--- config.mk ---
export PLATFORM = asap7
export DESIGN_NAME = fare_collector_flat
export DESIGN_NICKNAME = d
export VERILOG_FILES = /design/src/rtl/fare_collector_if.sv /design/src/rtl/fare_collector.sv /design/src/flat_wrapper.sv
export SDC_FILE = /design/constraint.sdc
export NUM_CORES = 1
export LEC_CHECK = 0
export ABC_AREA = 1
export BUFFER_PORTS_ARGS = -buffer_cell BUFx2_ASAP7_75t_R
export CAP_MARGIN = 20
export CORE_MARGIN = 1
export CORE_UTILIZATION = 40
export CORNER = BC
export CTS_BUF_LIST = BUFx4_ASAP7_75t_R BUFx8_ASAP7_75t_R BUFx16f_ASAP7_75t_R
export CTS_CLUSTER_DIAMETER = 30
export DETAILED_ROUTE_END_ITERATION = 8
export HOLD_SLACK_MARGIN = 3.0
export PLACE_DENSITY = 0.66
export SYNTH_ARGS = -nofsm -noshare
export SYNTH_HDL_FRONTEND = slang
export SYNTH_SLANG_ARGS = --single-unit
--- constraint.sdc ---
# times in ps, capacitances in fF
create_clock -name clk -period 717 [get_ports clk]
set_clock_uncertainty 15 [all_clocks]
set_input_delay 0 -clock clk [delete_from_list [all_inputs] [get_ports clk]]
set_output_delay 0 -clock clk [all_outputs]
set_load 3 [all_outputs]
--- src/rtl/fare_collector_if.sv ---
// fare_collector_if
//   Groups the passenger-side and dispense-unit-side signals of the fare
//   collector into one bundle.
//   slave  : view used by fare_collector (coin/cancel/completion in,
//            dispense start, credit and status out).
//   master : view used by whatever drives the collector (testbench, panel).
//   Signals:
//     coin_in     coin-present strobe, one cycle per coin
//     coin_val    denomination with coin_in: 00=1, 01=2, 10=5, 11=10
//     cancel      passenger cancel request
//     state_cmp9  ticket-complete pulse from the dispense unit
//     out_RDY9    one-cycle start pulse to the dispense unit
//     credit      current credit, or change/refund units still owed
//     change_out  one pulse per change unit returned
//     refund_out  one pulse per refunded unit
//     coin_reject high for one cycle after a coin arrives outside COLLECT
//     busy        high whenever the controller is not in COLLECT
//     fault       dispense-timeout fault, cleared only by reset
interface fare_collector_if;
    logic       coin_in;
    logic [1:0] coin_val;
    logic       cancel;
    logic       state_cmp9;
    logic       out_RDY9;
    logic [4:0] credit;
    logic       change_out;
    logic       refund_out;
    logic       coin_reject;
    logic       busy;
    logic       fault;

    modport slave (
        input  coin_in, coin_val, cancel, state_cmp9,
        output out_RDY9, credit, change_out, refund_out, coin_reject, busy, fault
    );

    modport master (
        output coin_in, coin_val, cancel, state_cmp9,
        input  out_RDY9, credit, change_out, refund_out, coin_reject, busy, fault
    );
endinterface

--- src/rtl/fare_collector.sv ---
// fare_collector
//   Payment-side controller of the ticket vending machine. Accumulates coin
//   credit against FARE, pulses out_RDY9 to start the dispense unit, waits
//   for state_cmp9, then pays back overpayment one unit per cycle. Also
//   handles passenger cancel, inactivity refund and a dispense-timeout fault.
//   Parameters:
//     FARE          ticket price in credit units (1..15)
//     CMP_TIMEOUT   cycles allowed in WAIT_CMP before FAULT
//     INACT_TIMEOUT coin-free cycles (credit > 0) before automatic refund
//   Ports:
//     clk  rising-edge system clock
//     rst  asynchronous active-low reset
//     bus  fare_collector_if.slave (see interface file for signal list)
module fare_collector #(
    parameter int unsigned FARE          = 9,
    parameter int unsigned CMP_TIMEOUT   = 64,
    parameter int unsigned INACT_TIMEOUT = 200
) (
    input  logic             clk,
    input  logic             rst,
    fare_collector_if.slave  bus
);

    localparam int unsigned CMP_W   = $clog2(CMP_TIMEOUT + 1);
    localparam int unsigned INACT_W = $clog2(INACT_TIMEOUT + 1);

    typedef enum logic [2:0] {
        S_COLLECT,
        S_ISSUE,
        S_WAIT_CMP,
        S_CHANGE,
        S_REFUND,
        S_FAULT
    } state_t;

    state_t               r_state;
    state_t               w_state_nxt;
    logic [4:0]           r_credit;
    logic [4:0]           w_credit_nxt;
    logic [CMP_W-1:0]     r_cmp_cnt;
    logic [CMP_W-1:0]     w_cmp_cnt_nxt;
    logic [CMP_W-1:0]     w_cmp_inc;
    logic [INACT_W-1:0]   r_inact_cnt;
    logic [INACT_W-1:0]   w_inact_cnt_nxt;
    logic [INACT_W-1:0]   w_inact_inc;
    logic                 r_coin_reject;
    logic                 w_coin_reject_nxt;
    logic [4:0]           w_coin_amt;
    logic [4:0]           w_sum;
    logic [4:0]           w_after_fare;

    // State and datapath registers
    always_ff @(posedge clk or negedge rst) begin
        if (!rst) begin
            r_state       <= S_COLLECT;
            r_credit      <= '0;
            r_cmp_cnt     <= '0;
            r_inact_cnt   <= '0;
            r_coin_reject <= 1'b0;
        end else begin
            r_state       <= w_state_nxt;
            r_credit      <= w_credit_nxt;
            r_cmp_cnt     <= w_cmp_cnt_nxt;
            r_inact_cnt   <= w_inact_cnt_nxt;
            r_coin_reject <= w_coin_reject_nxt;
        end
    end

    always_comb begin
        w_coin_amt = 5'd1;
        unique case (bus.coin_val)
            2'b00: w_coin_amt = 5'd1;
            2'b01: w_coin_amt = 5'd2;
            2'b10: w_coin_amt = 5'd5;
            2'b11: w_coin_amt = 5'd10;
            default: w_coin_amt = 5'd1;
        endcase
    end

    // Credit never exceeds FARE-1+10 <= 24 in COLLECT, so 5 bits cannot wrap
    assign w_sum        = r_credit + (bus.coin_in ? w_coin_amt : 5'd0);
    assign w_after_fare = r_credit - 5'(FARE);
    assign w_cmp_inc    = r_cmp_cnt + CMP_W'(1);
    assign w_inact_inc  = r_inact_cnt + INACT_W'(1);

    // Next-state and datapath logic
    always_comb begin
        w_state_nxt       = r_state;
        w_credit_nxt      = r_credit;
        w_cmp_cnt_nxt     = '0;
        w_inact_cnt_nxt   = '0;
        w_coin_reject_nxt = bus.coin_in && (r_state != S_COLLECT);

        unique case (r_state)
            S_COLLECT: begin
                w_credit_nxt = w_sum;
                // Idle timer runs only while some credit is held and no coin arrives
                if (!bus.coin_in && (r_credit != '0)) begin
                    w_inact_cnt_nxt = w_inact_inc;
                end
                // Cancel has priority over reaching the fare
                if (bus.cancel && (w_sum != '0)) begin
                    w_state_nxt     = S_REFUND;
                    w_inact_cnt_nxt = '0;
                end else if (bus.coin_in && (w_sum >= 5'(FARE))) begin
                    w_state_nxt     = S_ISSUE;
                    w_inact_cnt_nxt = '0;
                end else if (!bus.coin_in && (r_credit != '0) &&
                             (w_inact_inc == INACT_W'(INACT_TIMEOUT))) begin
                    w_state_nxt     = S_REFUND;
                    w_inact_cnt_nxt = '0;
                end
            end

            S_ISSUE: begin
                w_state_nxt = S_WAIT_CMP;
            end

            S_WAIT_CMP: begin
                // Completion on the timeout edge still counts as completion
                if (bus.state_cmp9) begin
                    w_credit_nxt = w_after_fare;
                    w_state_nxt  = (w_after_fare != '0) ? S_CHANGE : S_COLLECT;
                end else begin
                    w_cmp_cnt_nxt = w_cmp_inc;
                    if (w_cmp_inc == CMP_W'(CMP_TIMEOUT)) begin
                        w_state_nxt   = S_FAULT;
                        w_cmp_cnt_nxt = '0;
                    end
                end
            end

            S_CHANGE, S_REFUND: begin
                if (r_credit <= 5'd1) begin
                    w_credit_nxt = '0;
                    w_state_nxt  = S_COLLECT;
                end else begin
                    w_credit_nxt = r_credit - 5'd1;
                end
            end

            S_FAULT: begin
                w_state_nxt = S_FAULT;
            end

            default: begin
                w_state_nxt  = S_COLLECT;
                w_credit_nxt = '0;
            end
        endcase
    end

    // Moore outputs decoded from registered state only
    assign bus.out_RDY9    = (r_state == S_ISSUE);
    assign bus.credit      = r_credit;
    assign bus.change_out  = (r_state == S_CHANGE);
    assign bus.refund_out  = (r_state == S_REFUND);
    assign bus.coin_reject = r_coin_reject;
    assign bus.busy        = (r_state != S_COLLECT);
    assign bus.fault       = (r_state == S_FAULT);

endmodule

--- src/flat_wrapper.sv ---
// flat-port wrapper written by rule: the top's interface ports become plain ports
module fare_collector_flat 
#(
    parameter int unsigned FARE          = 9,
    parameter int unsigned CMP_TIMEOUT   = 64,
    parameter int unsigned INACT_TIMEOUT = 200
)
  (clk, rst, bus_coin_in, bus_coin_val, bus_cancel, bus_state_cmp9, bus_out_RDY9, bus_credit, bus_change_out, bus_refund_out, bus_coin_reject, bus_busy, bus_fault);
  fare_collector_if bus_i ();
  input  logic clk;
  input  logic rst;
  input wire logic [$bits(bus_i.coin_in)-1:0] bus_coin_in;
  input wire logic [$bits(bus_i.coin_val)-1:0] bus_coin_val;
  input wire logic [$bits(bus_i.cancel)-1:0] bus_cancel;
  input wire logic [$bits(bus_i.state_cmp9)-1:0] bus_state_cmp9;
  output wire logic [$bits(bus_i.out_RDY9)-1:0] bus_out_RDY9;
  output wire logic [$bits(bus_i.credit)-1:0] bus_credit;
  output wire logic [$bits(bus_i.change_out)-1:0] bus_change_out;
  output wire logic [$bits(bus_i.refund_out)-1:0] bus_refund_out;
  output wire logic [$bits(bus_i.coin_reject)-1:0] bus_coin_reject;
  output wire logic [$bits(bus_i.busy)-1:0] bus_busy;
  output wire logic [$bits(bus_i.fault)-1:0] bus_fault;
  assign bus_i.coin_in = bus_coin_in;
  assign bus_i.coin_val = bus_coin_val;
  assign bus_i.cancel = bus_cancel;
  assign bus_i.state_cmp9 = bus_state_cmp9;
  assign bus_out_RDY9 = bus_i.out_RDY9;
  assign bus_credit = bus_i.credit;
  assign bus_change_out = bus_i.change_out;
  assign bus_refund_out = bus_i.refund_out;
  assign bus_coin_reject = bus_i.coin_reject;
  assign bus_busy = bus_i.busy;
  assign bus_fault = bus_i.fault;
  fare_collector #(.FARE(FARE), .CMP_TIMEOUT(CMP_TIMEOUT), .INACT_TIMEOUT(INACT_TIMEOUT)) u_core (.clk(clk), .rst(rst), .bus(bus_i));
endmodule
==> results.sh, run 1 <==
export IMPL_drtIter0Drc=28
export IMPL_grt_pass1_vias=1828
export IMPL_cellLeakagePower_nw=15.9
export IMPL_setup_violations_final=0
export IMPL_chipHeight_um=10.2
export IMPL_synth_area_top_cells="DFFASRHQNx1 34%, NOR2x1 9.2%, NAND2x1 8.5%"
export IMPL_clock_sinks=24
export IMPL_setup_tns_ps=0
export IMPL_io_pins=18
export IMPL_drc=0
export IMPL_avgRoutedWirePerCell_um=1.47
export IMPL_cts_tree="built"
export IMPL_power_mw=0.287
export IMPL_grt_ovfl_total=0
export IMPL_dr_wl_m3_um=227
export IMPL_start_util=0.420
export IMPL_syn_area_um2=26.6
export IMPL_placed_area_um2=30.4
export IMPL_end_kind="register"
export IMPL_ctsLongestPathBuffers=2
export IMPL_nNetsFinal=281
export IMPL_pwr_share_clk=0.095
export IMPL_avgSynthCellArea_um2=0.127
export IMPL_seqPwrFrac=0.223
export IMPL_final_hold_violation_count=0
export IMPL_rsz0062_at_grt="no"
export IMPL_core_area_um2=63.4
export IMPL_synth_commonest_cells="28 x INVx1, 28 x NOR2x1, 26 x NAND2x1, 24 x DFFASRHQNx1, 17 x AND3x1"
export IMPL_status="finished, final reports clean"
export IMPL_synth_cell_types=29
export IMPL_comb_power_share=0.682
export IMPL_hold_buffers=19
export IMPL_drtAntennaViolNets=0
export IMPL_grt_pass1_wl_um=808
export IMPL_criticalPathCategory="reg -> reg"
export IMPL_ctsResizeCount=0
export IMPL_period_needed_ps=326
export IMPL_routed_wl_um=484
export IMPL_slew_violations=0
export IMPL_m4_length_um=39
export IMPL_viasPerCell=5.67
export IMPL_min_path_cells=7
export IMPL_ir_worst_vdd_mv=2.08
export IMPL_layout_drive_gt1_share=0.283
export IMPL_required_ps=732
export IMPL_cap_violations=0
export IMPL_num_vias=1872
export IMPL_antenna_cells=0
export IMPL_wl_m2_um=205
export IMPL_netSwitchingFraction=0.512
export IMPL_cp_max_fo=6
export IMPL_htreeDepth=1
export IMPL_worst_pin_slew_ps=81.4
export IMPL_fp_dieArea_um2=103
export IMPL_dieWidth_um=10.2
export IMPL_cts_buffers=3
export IMPL_synth_seq_cells=24
export IMPL_gp_congestion=0.548
export IMPL_drt_pass1_iterations=3
export IMPL_internal_power_mw=0.140
export IMPL_insertion_delay_ps=41
export IMPL_max_freq_mhz=3070
export IMPL_path_clk_slew_ps=21
export IMPL_design_area_um2=32.2
export IMPL_powerDensity_nw_per_um2=8930
export IMPL_p_switching_mw=0.147
export IMPL_yosysWarnings=1
export IMPL_synth_ff_type="DFFASRHQNx1"
export IMPL_fin_crit_sh=0.454
export IMPL_hp_class="in -> reg"
export IMPL_areaGrowthSynthToFinish_pct=20.9
export IMPL_gr_usage_all_layers=0.0608
export IMPL_synth_top_area_cell="DFFASRHQNx1"
export IMPL_crit_arrival_ps=340
export IMPL_utilization=0.507
export IMPL_netlist_area_leader_share=0.342
export IMPL_slew_headroom=0.746
export IMPL_grt_max_degree=25
export IMPL_synthArstFlopShare=1.00
export IMPL_dp_hpwl_um=371
export IMPL_reg2regPathDepth=13
export IMPL_clockRootBuffer="BUFx4"
export IMPL_io_buffers=17
export IMPL_yosysSeqAreaShare=0.342
export IMPL_postSynthCellCount=210
export IMPL_rows=29
export IMPL_start_kind="register"
export IMPL_post_cts_setup_buffers=0
==> layout make-up <==
type,count,area (µm²)
well taps,58,1.69
repair buffers,36,2.62
tie cells,24,1.05
fillers,358,31.2
clock buffers,3,0.306
multi-input cells,148,15.6
clock inverters,1,0.0729
flip-flops and latches,24,9.10
inverters,36,1.75
==> placed cells by master (no fill, tap or decap), types with 6 or more instances in the layout <==
| cell | n |
|---|---|
| OA21x2 | 6 |
| NAND2x1 | 26 |
| DFFASRHQNx1 | 24 |
| INVx2 | 7 |
| AND3x1 | 17 |
| XOR2x2 | 7 |
| NOR2x1 | 28 |
| TIEHIx1 | 24 |
| AOI21x1 | 11 |
| BUFx2 | 36 |
| AO21x1 | 11 |
| INVx1 | 28 |
| AND2x2 | 6 |
| OAI21x1 | 11 |
==> per-layer routing <==
| layer | track usage | share of wire | vias up |
|---|---|---|---|
| M6 | 0 | 0 | 0 |
| M5 | 0.0181 | 0.023 | 0 |
| M1 | - | - | 767 |
| M3 | 0.120 | 0.47 | 75 |
| M4 | 0.0113 | 0.081 | 13 |
| M2 | 0.146 | 0.42 | 1017 |
| M7 | 0 | 0 | - |
==> worst max-delay path, cell delays in order (launching register included) <==
cell         delay [ps]
DFFASRHQNx1          66
INVx6                14
NOR2x2               12
NOR2x1               18
INVx2                11
FAx1                 44
NOR2x1               17
NAND2x2              10
AOI21x1              18
OAI21x1              12
AOI21x1              19
BUFx2                21
AND4x1               21
BUFx2                14
==> per-stage QoR <==
stage / hold slack [ps] / cells / worst slack, ps
after floorplan: -31.9 / 233 / 429
after global placement: -1.85 / 307 / 423
after detailed placement: -1.80 / 307 / 416
after CTS: 4.19 / 330 / 394
after global routing: 6.45 / 330 / 380
final: 5.32 / 330 / 391
==> power by group through the flow <==
stage,clock network [mW],registers (mW),logic [mW]
after floorplan,0,0.0630,0.164
after global placement,0,0.0649,0.191
after detailed placement,0,0.0649,0.190
after CTS,0.0280,0.0639,0.196
after global routing,0.0293,0.0647,0.204
final,0.0273,0.0640,0.196
==> worst paths after layout <==
path	from	end	slack [ps]
max	u_core.bus.credit[0]	u_core.r_inact_cnt[7]	391
min	bus_state_cmp9	u_core.r_cmp_cnt[0]	5
max reg2reg	u_core.bus.credit[0]	u_core.r_inact_cnt[7]	391
min reg2reg	u_core.r_cmp_cnt[6]	u_core.r_cmp_cnt[6]	27
max in group asynchronous	rst	u_core.r_inact_cnt[5]	657
min in group asynchronous	rst	u_core.bus.credit[1]	8
==> cells by family (layout without fill, tap and decap cells) <==
family,Yosys count,in the layout,synth area share
AO/OA/AOI/OAI,44,44,0.181
XOR/XNOR,10,10,0.0608
adder cells (fa/ha/maj),1,1,0.00767
buffers and inverters,37,76,0.0712
flip-flops,24,24,0.342
other,1,24,0.00164
AND/OR/NAND/NOR,93,93,0.336
==> registers in the layout, summed over array words and instances, names as in the netlist <==
| name | count |
|---|---|
| u_core.r_inact_cnt | 8 |
| u_core.r_cmp_cnt | 7 |
| u_core.bus.credit | 5 |
| u_core.r_state | 3 |
| u_core.bus.coin_reject | 1 |
Note: power is estimated with default switching activity, not from simulation.
==> run 2, diff against run 1 <==
- clock period: 717 -> 322 ps (I/O delays scaled with it)
==> results.sh, run 2 (synthesis results as in run 1) <==
export IMPL_status="finished, final reports clean"
export IMPL_core_area_um2=63.4
export IMPL_drtAntennaViolNets=0
export IMPL_gp_congestion=0.538
export IMPL_dp_hpwl_um=359
export IMPL_period_needed_ps=310
export IMPL_worst_pin_slew_ps=83.5
export IMPL_cpPeakStageDelay_ps=57
export IMPL_routed_wl_um=469
export IMPL_start_util=0.420
export IMPL_path_delay_family="simple AND/OR/NAND/NOR gates"
export IMPL_powerDensity_nw_per_um2=20000
export IMPL_rows=29
export IMPL_ctsResizeCount=0
export IMPL_clockRootBuffer="BUFx4"
export IMPL_power_mw=0.644
export IMPL_cts_buffers=3
export IMPL_slew_headroom=0.739
export IMPL_largest_reg_flops=8
export IMPL_layout_common_cells="36 x BUFx2, 28 x INVx1, 28 x NOR2x1"
export IMPL_place_ws_ps=31.0
export IMPL_crit_slowest_cell="DFFASRHQNx1"
export IMPL_fp_dieArea_um2=103
export IMPL_cp_max_fo=6
export IMPL_areaGrowthSynthToFinish_pct=21.2
export IMPL_grt_ovfl_total=0
export IMPL_criticalPathCategory="reg -> reg"
export IMPL_start_kind="register"
export IMPL_ctsLongestPathBuffers=2
export IMPL_antenna_cells=0
export IMPL_r2r_slack_ps=12
export IMPL_m4_length_um=38
export IMPL_wl_m2_um=202
export IMPL_crit_arrival_ps=324
export IMPL_dp_cells=308
export IMPL_required_ps=337
export IMPL_setup_tns_ps=0
export IMPL_io_buffers=17
export IMPL_clock_sinks=24
export IMPL_avgRoutedWirePerCell_um=1.42
export IMPL_setup_ws_ps=12.4
export IMPL_dieWidth_um=10.2
export IMPL_htreeDepth=1
export IMPL_end_kind="register"
export IMPL_grt_pass1_wl_um=771
export IMPL_insertion_delay_ps=41
export IMPL_viasPerCell=5.77
export IMPL_rsz0062_at_grt="no"
export IMPL_num_vias=1910
export IMPL_drt_pass1_iterations=2
export IMPL_path_clk_slew_ps=21
export IMPL_chipHeight_um=10.2
export IMPL_nNetsFinal=282
export IMPL_fin_crit_sh=0.961
export IMPL_drc=0
export IMPL_layout_commonest_cell="BUFx2"
export IMPL_gr_usage_all_layers=0.0585
export IMPL_dr_wl_m3_um=216
export IMPL_setup_violations_final=0
export IMPL_cellLeakagePower_nw=15.9
export IMPL_grt_pass1_vias=1765
export IMPL_crit_chain="INVx6 -> NOR2x2 -> NOR2x1 -> INVx2 -> FAx1 -> NOR2x1 -> NAND2x2 -> AOI21x1 -> OAI21x1 -> AOI21x1 -> BUFx2 -> AND3x1 -> BUFx2"
export IMPL_layout_drive_gt1_share=0.286
export IMPL_max_freq_mhz=3230
export IMPL_cts_tree="built"
export IMPL_finalNonFillerCells=331
export IMPL_largest_register="u_core.r_inact_cnt"
export IMPL_slew_violations=0
export IMPL_crit_buf_inv=4
export IMPL_drtIter0Drc=16
export IMPL_cap_violations=0
export IMPL_grt_max_degree=25
export IMPL_io_pins=18
export IMPL_final_hold_violation_count=0
export IMPL_ir_worst_vdd_mv=4.47
export IMPL_hp_class="in -> reg"
run 2: changes by cell type in the layout (fill, tap and decap cells not counted), sizes merged:
cell	previous run	this run
BUF	39	40
run 2: cell type report:
| cell class | count | area, µm² |
|---|---|---|
| sequential | 24 | 9.10 |
| tie | 24 | 1.05 |
| timing repair buffer | 37 | 2.71 |
| fill | 322 | 31.2 |
| clock inverter | 1 | 0.0729 |
| inverter | 36 | 1.75 |
| tap | 58 | 1.69 |
| multi-input combinational | 148 | 15.6 |
| clock buffer | 3 | 0.306 |
run 2: power breakdown:
group	internal [mW]	switching, mW
Combinational	0.182	0.261
Sequential	0.109	0.0302
Clock	0.0242	0.0369
run 2: metal layers:
layer,part of all wire,global-route usage,vias to the layer above
M1,-,-,769
M2,0.43,0.144,1039
M3,0.46,0.110,89
M4,0.081,0.0141,13
M5,0.023,0.0189,0
M6,0,0,0
M7,0,0,-
run 2: tightest hold or removal path, cell delays in order:
cell and delay (ps):
BUFx2 10, BUFx2 11, BUFx2 11, BUFx2 11
BUFx2 13, INVx1 6, AND3x1 11
run 2: worst paths after layout:
kind                                 startpoint                    end  cells after the start
max in group asynchronous                   rst  u_core.r_inact_cnt[6]                      6
setup reg to reg           u_core.bus.credit[0]  u_core.r_inact_cnt[0]                     13
setup / recovery           u_core.bus.credit[0]  u_core.r_inact_cnt[0]                     13
hold reg to reg             u_core.r_cmp_cnt[6]    u_core.r_cmp_cnt[6]                      1
min in group asynchronous                   rst   u_core.bus.credit[1]                      6
hold / removal                   bus_state_cmp9    u_core.r_cmp_cnt[0]                      7
run 2: per-stage QoR:
| step | hold WS, ps | cell area [µm²] | utilization |
|---|---|---|---|
| final | 4.50 | 32.3 | 0.509 |
| after global routing | 4.96 | 32.3 | 0.509 |
| after CTS | 3.73 | 32.3 | 0.509 |
| after detailed placement | -1.30 | 30.5 | 0.481 |
| after global placement | -1.37 | 30.5 | 0.481 |
| after floorplan | -31.9 | 27.6 | - |
run 2: timing repair:
action	4_1_cts	5_1_grt
hold endpoints to repair	42	0
setup buffers	0	0
hold buffers	19	0
==> run 3, diff against run 2 <==
- PLACE_DENSITY: 0.66 -> 0.68
- clock period: 322 -> 280 ps (I/O delays scaled with it)
==> results.sh, run 3 (synthesis results as in run 1) <==
export IMPL_setup_ws_ps=3.67
export IMPL_criticalPathCategory="reg -> reg"
export IMPL_cap_violations=0
export IMPL_drc=0
export IMPL_cts_tree="built"
export IMPL_rr_endpoint="u_core.r_state[0]"
export IMPL_viasPerCell=5.81
export IMPL_drt_pass1_iterations=2
export IMPL_r2r_slack_ps=4
export IMPL_dp_hpwl_um=367
export IMPL_fillers=342
export IMPL_antenna_cells=0
export IMPL_io_buffers=17
export IMPL_min_path_cells=7
export IMPL_ir_worst_vdd_mv=4.95
export IMPL_final_hold_violation_count=0
export IMPL_cts_buffers=3
export IMPL_slew_violations=0
export IMPL_num_vias=1959
export IMPL_grt_pass1_vias=1850
export IMPL_cellLeakagePower_nw=16.5
export IMPL_min_to="u_core.r_cmp_cnt[0]"
export IMPL_layout_drive_gt1_share=0.305
export IMPL_seq_area_um2=9.10
export IMPL_m4_length_um=32
export IMPL_rows=29
export IMPL_rsz0062_at_grt="yes"
export IMPL_dieWidth_um=10.2
export IMPL_place_ws_ps=2.15
export IMPL_period_needed_ps=276
export IMPL_reg2regPathDepth=13
export IMPL_drtAntennaViolNets=0
export IMPL_grt_ovfl_total=0
export IMPL_wl_m2_um=198
export IMPL_drtIter0Drc=22
export IMPL_largest_register="u_core.r_inact_cnt"
export IMPL_hp_start="bus_state_cmp9"
export IMPL_clockRootBuffer="BUFx4"
export IMPL_ctsResizeCount=0
export IMPL_clock_sinks=24
export IMPL_start_util=0.420
export IMPL_status="finished, final reports clean"
export IMPL_grt_max_degree=25
export IMPL_hold_slack_ps=4.88
export IMPL_fp_dieArea_um2=103
export IMPL_chipHeight_um=10.2
export IMPL_gr_usage_all_layers=0.0607
export IMPL_ctsLongestPathBuffers=2
export IMPL_start_kind="register"
export IMPL_multi_input_area_um2=15.6
export IMPL_required_ps=293
export IMPL_hp_class="in -> reg"
export IMPL_io_pins=18
export IMPL_slew_headroom=0.739
export IMPL_routed_wl_um=473
export IMPL_layout_common_cells="34 x BUFx2, 28 x INVx1, 27 x NOR2x1"
export IMPL_powerDensity_nw_per_um2=22900
export IMPL_dp_cells=314
export IMPL_cp_max_fo=5
export IMPL_gp_congestion=0.535
export IMPL_insertion_delay_ps=41
export IMPL_dr_wl_m3_um=227
export IMPL_core_area_um2=63.4
export IMPL_htreeDepth=1
export IMPL_max_freq_mhz=3620
export IMPL_path_clk_slew_ps=20
export IMPL_setup_violations_final=0
export IMPL_grt_pass1_wl_um=801
export IMPL_crit_arrival_ps=289
export IMPL_fin_crit_sh=0.987
export IMPL_worst_pin_slew_ps=83.7
export IMPL_layout_commonest_cell="BUFx2"
export IMPL_areaGrowthSynthToFinish_pct=23.5
export IMPL_end_kind="register"
export IMPL_reg2reg_from="u_core.bus.credit[0]"
export IMPL_power_mw=0.754
export IMPL_finalNonFillerCells=337
export IMPL_nNetsFinal=288
export IMPL_largest_reg_flops=8
export IMPL_avgRoutedWirePerCell_um=1.40
==> run 3: changes by cell type in the layout (fill, tap and decap cells not counted) <==
cell    change
BUFx2       -2
BUFx3       +8
NOR2x1      -1
NOR2x2      +1
==> run 3: critical path, cell delays in order (launching register included) <==
cell	delay, ps
DFFASRHQNx1	57
INVx6	10
NOR2x2	10
NOR2x2	10
INVx2	8
FAx1	40
NOR2x1	20
NAND2x2	16
AOI21x1	14
OAI21x1	9
AOI21x1	18
AOI21x1	17
NAND2x1	9
NAND2x1	8
==> run 3: power breakdown <==
group	switching (mW)	internal, mW	leakage [nW]	total [mW]
clock	0.0421	0.0279	0.277	0.0699
combinational	0.304	0.222	13.7	0.526
sequential	0.0324	0.126	2.50	0.158
total	0.378	0.376	16.5	0.754
==> run 3: how the worst max path moves through the flow <==
stage,slack [ps],from,to,depth (start not counted)
2_1_floorplan,-4,u_core.bus.credit[0],u_core.r_inact_cnt[3],12
3_3_place_gp,6,u_core.bus.credit[0],u_core.r_inact_cnt[5],12
3_5_place_dp,2,u_core.bus.credit[0],u_core.r_inact_cnt[4],12
4_1_cts,1,u_core.bus.credit[0],u_core.r_state[0],13
5_1_grt,-5,u_core.bus.credit[0],u_core.r_state[0],13
6_report,4,u_core.bus.credit[0],u_core.r_state[0],13
==> run 3: layout make-up <==
cell class / instances / share of cell area
inverters: 36 / 0.0532
flip-flops and latches: 24 / 0.277
clock inverters: 1 / 0.00222
multi-input cells: 148 / 0.476
well taps: 58 / 0.0514
repair buffers: 43 / 0.0993
tie cells: 24 / 0.0319
clock buffers: 3 / 0.00931
==> run 3: repair_timing <==
item / in CTS / in global routing
setup buffers: 0 / 2
endpoints found under the hold margin: 42 / 0
setup endpoints to repair: 5 / 11
hold buffers: 17 / 0
cloned: 0 / 0
pin swaps: 3 / 3
==> run 3: per-stage QoR <==
| step | utilization | area, µm² | setup TNS (ps) |
|---|---|---|---|
| 3_3_place_gp | 0.490 | 31.1 | 0 |
| 2_1_floorplan | - | 27.7 | -36.1 |
| 5_1_grt | 0.518 | 32.9 | -29.3 |
| 4_1_cts | 0.516 | 32.7 | 0 |
| 3_5_place_dp | 0.490 | 31.1 | 0 |
| 6_report | 0.518 | 32.9 | 0 |
==> run 3: per-layer routing <==
| layer | share of wire | vias to the layer above | global-route usage |
|---|---|---|---|
| M6 | 0 | 0 | 0 |
| M7 | 0 | - | 0 |
| M1 | - | 782 | - |
| M5 | 0.030 | 0 | 0.0202 |
| M2 | 0.42 | 1076 | 0.142 |
| M4 | 0.068 | 17 | 0.0141 |
| M3 | 0.48 | 84 | 0.119 |
